**src/rtl/fetch_mt.sv**
```systemverilog
// fetch_mt: multi-thread instruction fetch stage.
//
// Keeps one program counter per hardware thread and issues one enabled
// thread per cycle in round-robin order. The issued address goes to a
// synchronous instruction memory with one cycle of read latency. The word
// that comes back is returned one cycle later, tagged with its thread id.
//
// Ports:
//   clk         clock; all state updates on the rising edge
//   rst         asynchronous active-high reset
//   core_en     per-thread enable (bit t low makes thread t ineligible)
//   stall       global hold
//   branch_en   redirect request
//   branch_tid  thread to redirect
//   branch_val  redirect target
//   fetch_addr  memory read address (combinational)
//   fetch_data  memory read data for the previous cycle's address
//   ins         fetched instruction; all-zero when ins_valid is low
//   ins_tid     thread of ins
//   ins_valid   ins is a live instruction
module fetch_mt #(
  parameter int AW = 16,
  parameter int DW = 16,
  parameter int NT = 4,
  parameter logic [AW-1:0] RESET_PC = {AW{1'b0}},
  localparam int TW = (NT > 1) ? $clog2(NT) : 1
) (
  input  logic          clk,
  input  logic          rst,
  input  logic [NT-1:0] core_en,
  input  logic          stall,
  input  logic          branch_en,
  input  logic [TW-1:0] branch_tid,
  input  logic [AW-1:0] branch_val,
  output logic [AW-1:0] fetch_addr,
  input  logic [DW-1:0] fetch_data,
  output logic [DW-1:0] ins,
  output logic [TW-1:0] ins_tid,
  output logic          ins_valid
);

  logic [AW-1:0] pc_q [NT];
  logic [AW-1:0] pc_d [NT];
  logic          iss_valid_q, iss_valid_d;
  logic [TW-1:0] iss_tid_q, iss_tid_d;
  logic [TW-1:0] last_tid_q, last_tid_d;
  logic [AW-1:0] hold_addr_q, hold_addr_d;

  logic [TW-1:0] sel_s;
  logic [TW-1:0] cand_s;
  logic          any_en_s;
  logic          issue_s;
  logic [AW-1:0] eff_sel_s;
  logic          squash_s;

  // Round-robin pick: first enabled thread after last_tid, wrapping back to
  // last_tid itself so a lone enabled thread issues every cycle.
  always_comb begin
    sel_s    = last_tid_q;
    cand_s   = last_tid_q;
    any_en_s = 1'b0;
    for (int k = 1; k <= NT; k++) begin
      cand_s = TW'((int'(last_tid_q) + k) % NT);
      if (!any_en_s && core_en[cand_s]) begin
        any_en_s = 1'b1;
        sel_s    = cand_s;
      end else begin
        any_en_s = any_en_s;
      end
    end
  end

  // Issue decision and effective PC of the selected thread; a branch on the
  // selected thread takes effect in the same cycle.
  always_comb begin
    issue_s  = ~stall & any_en_s;
    squash_s = branch_en & (branch_tid == iss_tid_q);
    if (branch_en && (branch_tid == sel_s)) begin
      eff_sel_s = branch_val;
    end else begin
      eff_sel_s = pc_q[sel_s];
    end
  end

  // Memory address: new issue, otherwise re-read the held in-flight address.
  always_comb begin
    if (rst) begin
      fetch_addr = RESET_PC;
    end else if (issue_s) begin
      fetch_addr = eff_sel_s;
    end else begin
      fetch_addr = hold_addr_q;
    end
  end

  // Next-state computation for PCs and the issue pipeline register.
  always_comb begin
    for (int t = 0; t < NT; t++) begin
      pc_d[t] = pc_q[t];
    end
    iss_valid_d = iss_valid_q;
    iss_tid_d   = iss_tid_q;
    last_tid_d  = last_tid_q;
    hold_addr_d = hold_addr_q;

    // A branch to a thread that is not issuing just retargets its PC; the
    // issuing thread's PC is overwritten below with the post-issue value.
    if (branch_en && (int'(branch_tid) < NT)) begin
      pc_d[branch_tid] = branch_val;
    end else begin
      pc_d[0] = pc_d[0];
    end

    if (stall) begin
      // Held instruction survives the stall unless squashed by a branch.
      iss_valid_d = iss_valid_q & ~squash_s;
    end else if (issue_s) begin
      pc_d[sel_s] = eff_sel_s + {{(AW-1){1'b0}}, 1'b1};
      iss_valid_d = 1'b1;
      iss_tid_d   = sel_s;
      last_tid_d  = sel_s;
      hold_addr_d = fetch_addr;
    end else begin
      iss_valid_d = 1'b0;
    end
  end

  // State registers with asynchronous reset.
  always_ff @(posedge clk or posedge rst) begin
    if (rst) begin
      for (int t = 0; t < NT; t++) begin
        pc_q[t] <= RESET_PC;
      end
      iss_valid_q <= 1'b0;
      iss_tid_q   <= {TW{1'b0}};
      last_tid_q  <= TW'(NT - 1);
      hold_addr_q <= RESET_PC;
    end else begin
      for (int t = 0; t < NT; t++) begin
        pc_q[t] <= pc_d[t];
      end
      iss_valid_q <= iss_valid_d;
      iss_tid_q   <= iss_tid_d;
      last_tid_q  <= last_tid_d;
      hold_addr_q <= hold_addr_d;
    end
  end

  // Delivery: the returning word is dropped on stall, on a disabled thread,
  // or when a branch redirects the thread it belongs to.
  always_comb begin
    ins_tid   = iss_tid_q;
    ins_valid = iss_valid_q & ~rst & ~stall & core_en[iss_tid_q] & ~squash_s;
    if (ins_valid) begin
      ins = fetch_data;
    end else begin
      ins = {DW{1'b0}};
    end
  end

endmodule

```
**config.mk**
```make
export PLATFORM = asap7
export DESIGN_NAME = fetch_mt
export DESIGN_NICKNAME = d
export VERILOG_FILES = /design/src/rtl/fetch_mt.sv
export SDC_FILE = /design/constraint.sdc
export NUM_CORES = 1
export LEC_CHECK = 0
export ABC_AREA = 1
export BUFFER_PORTS_ARGS = -buffer_cell BUFx2_ASAP7_75t_R
export CAP_MARGIN = 20
export CORE_ASPECT_RATIO = 1.4
export CORE_MARGIN = 1.2
export CORE_UTILIZATION = 50
export CORNER = TC
export CTS_BUF_LIST = BUFx16f_ASAP7_75t_R
export DETAILED_ROUTE_END_ITERATION = 8
export PLACE_DENSITY = 0.77
export SYNTH_ARGS = -nofsm -noshare
export SYNTH_HDL_FRONTEND = slang
export SYNTH_SLANG_ARGS = --single-unit
```
**constraint.sdc**
```tcl
# times in ps, capacitances in fF
create_clock -name clk -period 560 [get_ports clk]
set_clock_uncertainty 20 [all_clocks]
set_input_delay 112 -clock clk [delete_from_list [all_inputs] [get_ports clk]]
set_output_delay 112 -clock clk [all_outputs]
set_load 2 [all_outputs]
```
After elaboration in Yosys (flattened, before gate mapping) --
Index checks and enable logic that the tools add are counted.
Storage, ports and cells: register bits after elaboration 85, output and inout port bits 35, word-level logic and storage cells 83, input bits 42
Cells by class: magnitude comparators 9, bitwise gates (word level) 12, $add $sub $neg 5, reduce and logical (&&, ||, !) cells 10, equality and inequality tests 2, multiplexer cells 37
Operator list (count):
- $mux W16 | 9
- $bwmux W64 | 2
- $mux W64 | 2
- $demux W16 S2 | 2
- $mux W48 | 1
- $bmux W16 S2 | 1
- $add A16 B1 Y16 const B | 1
- $lt A2 B3 Y1 const B | 5
- $mux W1 | 11
- $bmux W1 S2 | 5
- $mux W2 | 4
- $and A1 B1 Y1 | 7
- $ge A3 B3 Y1 const B | 2
- $logic_and A1 B1 Y1 | 6
- $lt A3 B1 Y1 const B | 2
- $not A2 Y3 | 2
- $add A2 B1 Y2 const B | 2
- $add A2 B2 Y2 const B | 2
- $eq A2 B2 Y1 | 2
- $logic_not A1 Y1 | 3
- $not A1 Y1 | 3
- $reduce_and A2 Y1 | 1

Depth between registers and ports, before layout --
Gate-level depths: netlist of the first run.
depth in word-level cells 22, gate-level depth with buffers 22, gate-level depth less buffers 19

Worst setup path before layout of the first run --
No wires, ideal clock.
path kind input-to-output, start point input port core_en[0], end point output port fetch_addr[11], cell stages on the path 15, data required time 428.0 ps, arrival time 466.1 ps, buffers on the path 2, setup slack -38.1 ps, cell sequence INVx1 NOR2x1 NOR2x1 NAND2x1 NAND2x2 NAND3x1 NAND2x1 BUFx4f BUFx4f NOR2x1 OAI21x1 NAND2x1 NAND2x1 NAND2x1 AO22x1
Between the ends: word-level cells in the longest chain between the ends 19, elaborated cells between the ends (all ways) 32, classes of those cells eq/ne (1); mux (22); bitwise (2); reduce/logical (7)
Ends and longest elaborated chain:
- start, declared | line 30 | input logic [NT-1:0] core_en,
- $bmux W1 S2 | line 64 | if (!any_en_s && core_en[cand_s]) begin
- $mux W1 (implied by the code) | line 64
- $mux W1 | line 64
- $logic_not A1 Y1 | line 64
- $logic_and A1 B1 Y1 | line 64
- $mux W1 | line 64
- $logic_not A1 Y1 | line 64
- $logic_and A1 B1 Y1 | line 64
- (+2 left out)
- $logic_and A1 B1 Y1 | line 64
- $mux W2 | line 64
- $not A2 Y3 (implied by the code) | line 81 | eff_sel_s = pc_q[sel_s];
- $bmux W16 S2 | line 81
- $mux W16 (implied by the code) (2 in a row) | line 81
- $mux W16 | line 78 | if (branch_en && (branch_tid == sel_s)) begin
- $mux W16 (*) | line 89 | end else if (issue_s) begin
- $mux W16 (*) | line 87 | if (rst) begin
- end, declared | line 35 | output logic [AW-1:0] fetch_addr,
Mark *: on every way between the ends. The rest lies on a longest branch, timed or not. The select of a mux whose other input is x is not followed.

Final worst setup path of the first run --
start point register last_tid_q[0], end point output port fetch_addr[11]
Between the ends: word-level cells in the longest chain between the ends 20, elaborated cells between the ends (all ways) 36, classes of those cells add/sub (4); eq/ne (1); mux (22); bitwise (2); reduce/logical (7)
Ends and longest elaborated chain:
- start, declared | line 46 | logic [TW-1:0] last_tid_q, last_tid_d;
- start signal, assigned | line 136 | last_tid_q <= TW'(NT - 1);
- start signal, assigned | line 144 | last_tid_q <= last_tid_d;
- $add A2 B1 Y2 | line 63 | cand_s = TW'((int'(last_tid_q) + k) % NT);
- $bmux W1 S2 | line 64
- $mux W1 (implied by the code) | line 64
- $mux W1 | line 64
- $logic_not A1 Y1 | line 64
- $logic_and A1 B1 Y1 | line 64
- $mux W1 | line 64
- $logic_not A1 Y1 | line 64
- (+3 left out)
- $logic_and A1 B1 Y1 | line 64
- $mux W2 | line 64
- $not A2 Y3 (implied by the code) | line 81
- $bmux W16 S2 | line 81
- $mux W16 (implied by the code) (2 in a row) | line 81
- $mux W16 | line 78
- $mux W16 (*) | line 89
- $mux W16 (*) | line 87
Marked as above.

==> summary.txt, run 1 <==
Synthesis
  • Cell types with the largest area share after synthesis: DFFASRHQNx1 32%, OAI21x1 10%, NOR2x1 8.6%, NAND2x1 7.7%, AOI21x1 5.9%
  • Post-synth top area share: 0.317
  • Cell Area, Synth: 102 µm²
  • Basic-gate share of the synthesized area counting and, or, nand and nor cells: 0.298
  • Cells after Synth: 786
  • Main combinational cell family by area after synthesis: compound AO/OA/AOI/OAI gates
  • Cell taking the most area after synthesis: DFFASRHQNx1
  • Register area share after synthesis: 0.317
  • Synthesis-stage register bit count: 85
  • Adder-cell share of the synthesized area: 0
  • Mean instance size in the synthesized netlist: 0.129 µm²
  • Xor/xnor cell area share of the yosys netlist: 0.00789
  • Share of the synthesized area in compound gates (AO/OA/AOI/OAI): 0.311
  • Yosys cell types: 32
  • Number of warning messages in the yosys log: 1

Finish
  • Share of post-route cells with drive strength above 1: 0.381
  • Ant. Diodes: 0
  • Final Net Count: 1,095
  • Synthesis-to-layout area growth: 30.0%
  • Final design instance area without fill: 132 µm²

Die
  • Floorplan Core Area: 197 µm²
  • Height of the die: 19.3 µm
  • Row count: 61
  • I/O pin cnt: 77
  • Area enclosed by the die boundary: 278 µm²
  • Initial core utilization: 0.515
  • Die width: 14.5 µm

Status
  • Status: finished with violations
  • Violations in the final reports: negative setup slack

Route
  • Number of vias after detailed routing: 8,464
  • Drt total wl: 2730 µm
  • Antenna-violating nets left: 0
  • M4 WL: 281 µm
  • DRT M2 WL: 753 µm
  • Detail Route M3 WL: 1590 µm
  • Count of unresolved DRC violations after routing: 0
  • Average via count per standard cell: 7.17
  • Drt first pass iters: 4
  • First DRT Iteration DRCs: 166
  • Post-detailed-route wirelength per cell: 2.31 µm

Clock tree
  • Cell at the root of the clock tree: BUFx16f
  • Max Root-Sink Buffers: 2
  • # H-tree levels: 3
  • Register clock-pin slew on the reported worst setup and hold paths: 13 ps
  • Total CTS buffers: 9
  • CTS tree: built
  • Insertion delay to the later sink of the worst-skew pair: 50 ps
  • Number of clock sinks seen by CTS: 85

Placed design
  • Count of input and output buffers: 76
  • Placed wire-length estimate: 2030 µm
  • Placer Congestion: 0.591
  • Setup slack after placement: -42.3 ps
  • Placement-stage cell area: 123 µm²

Timing
  • Time the worst path needs with I/O delays and setup: 605 ps
  • Max Transition Viols Final: 0
  • FMAX: 1650 MHz
  • Worst max-slew margin expressed relative to the limit: 0.261
  • Number of hold violations in the final report: 0
  • Worst Setup Slack, final: -45.4 ps
  • Unrepaired setup endpoints after global routing: true
  • Number of setup violations in the final report: 59
  • Post-route fraction of the period consumed by the critical path: 1.08
  • Worst Tran Pin Value: 236 ps

Worst setup path
  • Setup slack of the worst register-to-register path: -19 ps
  • Worst reg2reg path startpoint: last_tid_q[0]
  • Destination of the worst register-to-register timing path: pc_q[24]
  • Critical path startpoint category: flop
  • Critical Path, Cell by Cell: BUFx10, XOR2x2, OAI21x1, NAND2x2, AOI211x1, NOR2x1, BUFx6f, BUFx6f, NOR2x1, OAI21x1, NAND2x1, NAND2x2, NAND2x1, AO22x2, BUFx2
  • Critical path startpoint: last_tid_q[0]
  • Worst path arrival time: 473 ps
  • Category of the worst setup path capture point: output port
  • Depth of the most critical reg-to-reg path: 24
  • Critical path class: reg2out
  • Largest fanout on the critical path: 12
  • Worst path required time: 428 ps
  • Worst path max stage delay: 59 ps
  • Cell with the largest stage delay on the worst path: DFFASRHQNx1
  • Capturing instance or port of the critical path: fetch_addr[11]

GRT
  • Wire length of the first global-routing pass: 4140 µm
  • Overflow after GRT: 0
  • GRT Util Overall: 0.119
  • Largest net degree at the start of global routing: 66
  • Via count of the first global-routing pass: 7,803

Min path
  • Critical hold path startpoint: pc_q[20]
  • Path class of the lowest-slack min-delay path: reg2reg

Run
  • Max capacitance violation total: 0
-- per-stage QoR --
step           utilization  instances  setup TNS (ps)  hold WS [ps]
2_1_floorplan            -        870           -65.5          36.7
3_5_place_dp         0.622       1125           -1924          38.7
6_report             0.669       1180           -1023          38.7
4_1_cts              0.660       1170            -560          38.4
5_1_grt              0.669       1180           -1950          39.5
3_3_place_gp         0.622       1125           -1652          38.2
-- cell usage after synthesis --
library cell,count
AND2x2,25
AND3x1,9
AO21x1,44
AO221x1,4
AO22x1,17
AOI211x1,1
AOI21x1,51
AOI22x1,7
BUFx12f,1
BUFx2,32
BUFx3,6
BUFx4f,3
BUFx6f,5
DFFASRHQNx1,85
INVx1,52
INVx2,3
NAND2x1,90
NAND2x2,11
NAND3x1,21
NOR2x1,100
NOR2x2,5
NOR3x1,8
OA211x2,13
OA21x2,51
OAI21x1,90
OAI22x1,4
OR2x2,5
OR2x6,1
OR3x1,36
TIEHIx1,1
XNOR2x2,3
XOR2x2,2
-- worst min-delay path by stage --
stage	to	slack (ps)	cells past startpoint
CTS	pc_q[20]	38	1
detailed placement	pc_q[20]	39	1
global route	pc_q[20]	40	1
floorplan	pc_q[20]	37	1
global placement	pc_q[4]	38	1
finish	pc_q[20]	39	1
-- state kept, by name, indices dropped and copies added, names as in the netlist --
name / count
iss_valid_q: 1
last_tid_q: 2
ins_tid: 2
pc_q: 64
hold_addr_q: 16
-- repair_timing --
| item | CTS | global route |
|---|---|---|
| gates resized for setup | 17 | 18 |
| cloned | 2 | 1 |
| setup buffers | 28 | 9 |
| hold buffers | 0 | 0 |
| endpoints found under the setup margin | 40 | 60 |
| pin swaps | 20 | 19 |
-- area by class of cell --
type / instances / area, µm²
multi-input combinational: 599 / 65.8
clock inverter: 7 / 0.816
timing repair buffer: 218 / 20.5
inverter: 55 / 2.71
tie: 85 / 3.72
tap: 122 / 3.56
fill: 1011 / 65.3
clock buffer: 9 / 2.89
sequential: 85 / 32.2
-- critical path, delay by kind of cell, from the launching register on --
kind / cells / cell delay, ps
AND/OR/NAND/NOR: 6 / 111
flip-flops: 1 / 59
AO/OA/AOI/OAI: 4 / 92
buffers and inverters: 4 / 106
XOR/XNOR: 1 / 44
-- layer usage --
| metal | up-vias | GRT usage | part of all wire |
|---|---|---|---|
| M1 | 3110 | - | - |
| M6 | 0 | 0 | 0 |
| M5 | 0 | 0.0261 | 0.037 |
| M4 | 114 | 0.0212 | 0.10 |
| M7 | - | 0 | 0 |
| M2 | 4591 | 0.222 | 0.28 |
| M3 | 649 | 0.299 | 0.58 |
-- logic make-up (layout without fill, tap and decap cells) --
| family | after synthesis | count (layout) |
|---|---|---|
| xor gates and xnor gates | 5 | 5 |
| other | 1 | 85 |
| buffers and inverters | 102 | 289 |
| and+or+nand+nor | 311 | 312 |
| DFF | 85 | 85 |
| AOI/OAI and AO/OA | 282 | 282 |
-- layout by cell type (no fill, tap or decap), types with 3 or more instances in the layout --
cell type and count:
BUFx3 109, NOR2x1 91, OAI21x1 90, DFFASRHQNx1 85, TIEHIx1 85, BUFx2 71
NAND2x1 66, AOI21x1 51, OA21x2 51, INVx1 48, AO21x1 44, NAND2x2 36
OR3x1 36, BUFx6f 33, AND2x2 23, NAND3x1 17, NOR2x2 14, OA211x2 13
AND3x1 9, AO22x1 9, BUFx16f 9, NOR3x1 8, AO22x2 8, AOI22x1 7
INVx3 5, NAND3x2 4, AO221x1 4, OAI22x1 4, INVx4 3, XNOR2x2 3
OR2x2 3, INVx2 3, OR2x6 3
Power of run 1 is not shown: default switching activity piles up to over one toggle a cycle in this logic, so the estimate is an artifact.
==> inputs of run 2 (changes only) <==
CELL_PAD_IN_SITES_DETAIL_PLACEMENT = 1   (was default)
CELL_PAD_IN_SITES_GLOBAL_PLACEMENT = 1   (was default)
CORE_UTILIZATION = 44   (was 50)
PLACE_DENSITY = 0.83   (was 0.77)
==> summary.txt, run 2 (synthesized netlist as in run 1, its figures left out) <==
Finish
  • Final design instance area without fill: 133 µm²
  • Final Net Count: 1,113
  • Sequential cell area in the final layout: 32.2 µm²
  • Most common cell after layout, fill and taps aside: BUFx3
  • Largest register by flop count: pc_q
  • Max reg flops: 64
  • Leading cell types in the layout, fill and taps excluded: 133 x BUFx3, 90 x OAI21x1, 90 x NOR2x1, 85 x DFFASRHQNx1, 85 x TIEHIx1
  • Synthesis-to-layout area growth: 31.2%
  • Number of inserted filler cells in the final layout: 1,675
  • Area used by multi-input combinational logic: 65.8 µm²
  • Registers with the most flip-flops: pc_q x64, hold_addr_q x16
  • Share of post-route cells with drive strength above 1: 0.394
  • Ant. Diodes: 0

Route
  • Drt first pass iters: 4
  • First DRT Iteration DRCs: 186
  • Count of unresolved DRC violations after routing: 0
  • Post-detailed-route wirelength per cell: 2.60 µm
  • Average via count per standard cell: 7.17
  • Drt total wl: 3140 µm
  • Number of vias after detailed routing: 8,663
  • Antenna-violating nets left: 0

Worst setup path
  • Category of the worst setup path capture point: output port
  • Critical path startpoint category: flop
  • Setup slack of the worst register-to-register path: -25 ps
  • Most frequent cell on the critical path: BUFx3
  • Destination of the worst register-to-register timing path: pc_q[54]
  • Worst reg2reg path startpoint: last_tid_q[0]
  • Critical path class: reg2out
  • Critical Path, Cell by Cell: BUFx3, BUFx6f, OR2x2, NAND2x1, NAND2x1, AOI21x1, BUFx3, OAI21x1, NAND2x2, BUFx6f, BUFx3, NOR2x1, OAI21x1, NAND2x1, NAND2x2, NAND2x2, AO22x1, BUFx3
  • Worst path arrival time: 489 ps
  • Depth of the most critical reg-to-reg path: 23
  • Largest fanout on the critical path: 6
  • Worst path max stage delay: 64 ps
  • Cell with the largest stage delay on the worst path: DFFASRHQNx1
  • Worst path required time: 428 ps

Clock tree
  • Register clock-pin slew on the reported worst setup and hold paths: 14 ps
  • Total CTS buffers: 9
  • Max Root-Sink Buffers: 2
  • Cell at the root of the clock tree: BUFx16f
  • CTS tree: built
  • # H-tree levels: 3
  • Number of clock sinks seen by CTS: 85
  • Insertion delay to the later sink of the worst-skew pair: 50 ps

Min path
  • Capture endpoint of the worst hold path: pc_q[52]
  • Worst hold stages: 1
  • Path class of the lowest-slack min-delay path: reg2reg
  • Critical hold path startpoint: pc_q[52]

Timing
  • Worst Setup Slack, final: -61.2 ps
  • Time the worst path needs with I/O delays and setup: 621 ps
  • FMAX: 1610 MHz
  • Max Transition Viols Final: 0
  • Unrepaired setup endpoints after global routing: true
  • Number of hold violations in the final report: 0
  • Worst Tran Pin Value: 203 ps
  • Number of setup violations in the final report: 58
  • Worst max-slew margin expressed relative to the limit: 0.366
  • Total negative slack: -1580 ps
  • Post-route fraction of the period consumed by the critical path: 1.11

GRT
  • Via count of the first global-routing pass: 8,297
  • Largest net degree at the start of global routing: 102
  • Wire length of the first global-routing pass: 4520 µm
  • GRT Util Overall: 0.118
  • Overflow after GRT: 0

Status
  • Status: finished with violations
  • Violations in the final reports: negative setup slack

Placed design
  • Placement-stage cell area: 124 µm²
  • Placed wire-length estimate: 2260 µm
  • Setup slack after placement: -52.4 ps
  • Count of input and output buffers: 76
  • Placer Congestion: 0.611

Die
  • Floorplan Core Area: 228 µm²
  • Die width: 15.2 µm
  • Initial core utilization: 0.446
  • I/O pin cnt: 77
  • Area enclosed by the die boundary: 311 µm²
  • Height of the die: 20.4 µm
  • Row count: 66

Run
  • Max capacitance violation total: 0
-- run 2: cell count changes in the layout (fill, tap and decap cells not counted), moves of 2 or more --
cell | before | now
NAND2x1 | 66 | 63
BUFx3 | 109 | 133
INVx3 | 5 | 8
NAND2x2 | 36 | 38
BUFx4f | 2 | 4
INVx4 | 3 | 1
BUFx6f | 33 | 28
-- run 2: through the flow --
stage | utilization | instances | hold WS, ps
final | 0.585 | 1208 | 39.3
after floorplan | - | 870 | 36.7
after CTS | 0.570 | 1187 | 38.8
after global placement | 0.544 | 1152 | 38.3
after detailed placement | 0.544 | 1152 | 39.0
after global routing | 0.585 | 1208 | 41.3
-- run 2: critical path, delay by kind of cell (launching register included) --
family / cells / cell delay (ps)
DFF: 1 / 64
and+or+nand+nor: 8 / 140
buffers and inverters: 6 / 143
AOI/OAI and AO/OA: 4 / 86
-- run 2: how the worst max path moves through the flow --
| stage | startpoint | endpoint | slack [ps] |
|---|---|---|---|
| 2_1_floorplan | core_en[0] | pc_q[24] | -12 |
| 3_3_place_gp | core_en[0] | fetch_addr[9] | -48 |
| 3_5_place_dp | core_en[0] | pc_q[29] | -52 |
| 4_1_cts | last_tid_q[0] | fetch_addr[1] | -55 |
| 5_1_grt | last_tid_q[0] | fetch_addr[1] | -75 |
| 6_report | last_tid_q[0] | fetch_addr[7] | -61 |
-- run 2: timing repair --
item	in CTS	in global routing
hold buffers	0	0
pin swaps	16	25
setup buffers	16	20
gates resized for setup	15	31
endpoints found under the setup margin	49	64
cloned	3	1
-- run 2: metal layers --
metal,up-vias,wire length (µm),global-route usage
M7,-,0,0
M6,0,0,0
M2,4821,904,0.226
M1,3146,-,-
M3,579,1840,0.289
M5,0,143,0.0363
M4,117,257,0.0142
-- run 2: layout make-up --
| class | instances | area share |
|---|---|---|
| Tap cell | 132 | 0.0289 |
| Clock inverter | 7 | 0.00383 |
| Multi-Input combinational cell | 598 | 0.493 |
| Inverter | 55 | 0.0203 |
| Timing Repair Buffer | 237 | 0.163 |
| Tie cell | 85 | 0.0279 |
| Clock buffer | 9 | 0.0216 |
| Sequential cell | 85 | 0.242 |
Power of run 2 is left out for the same reason.
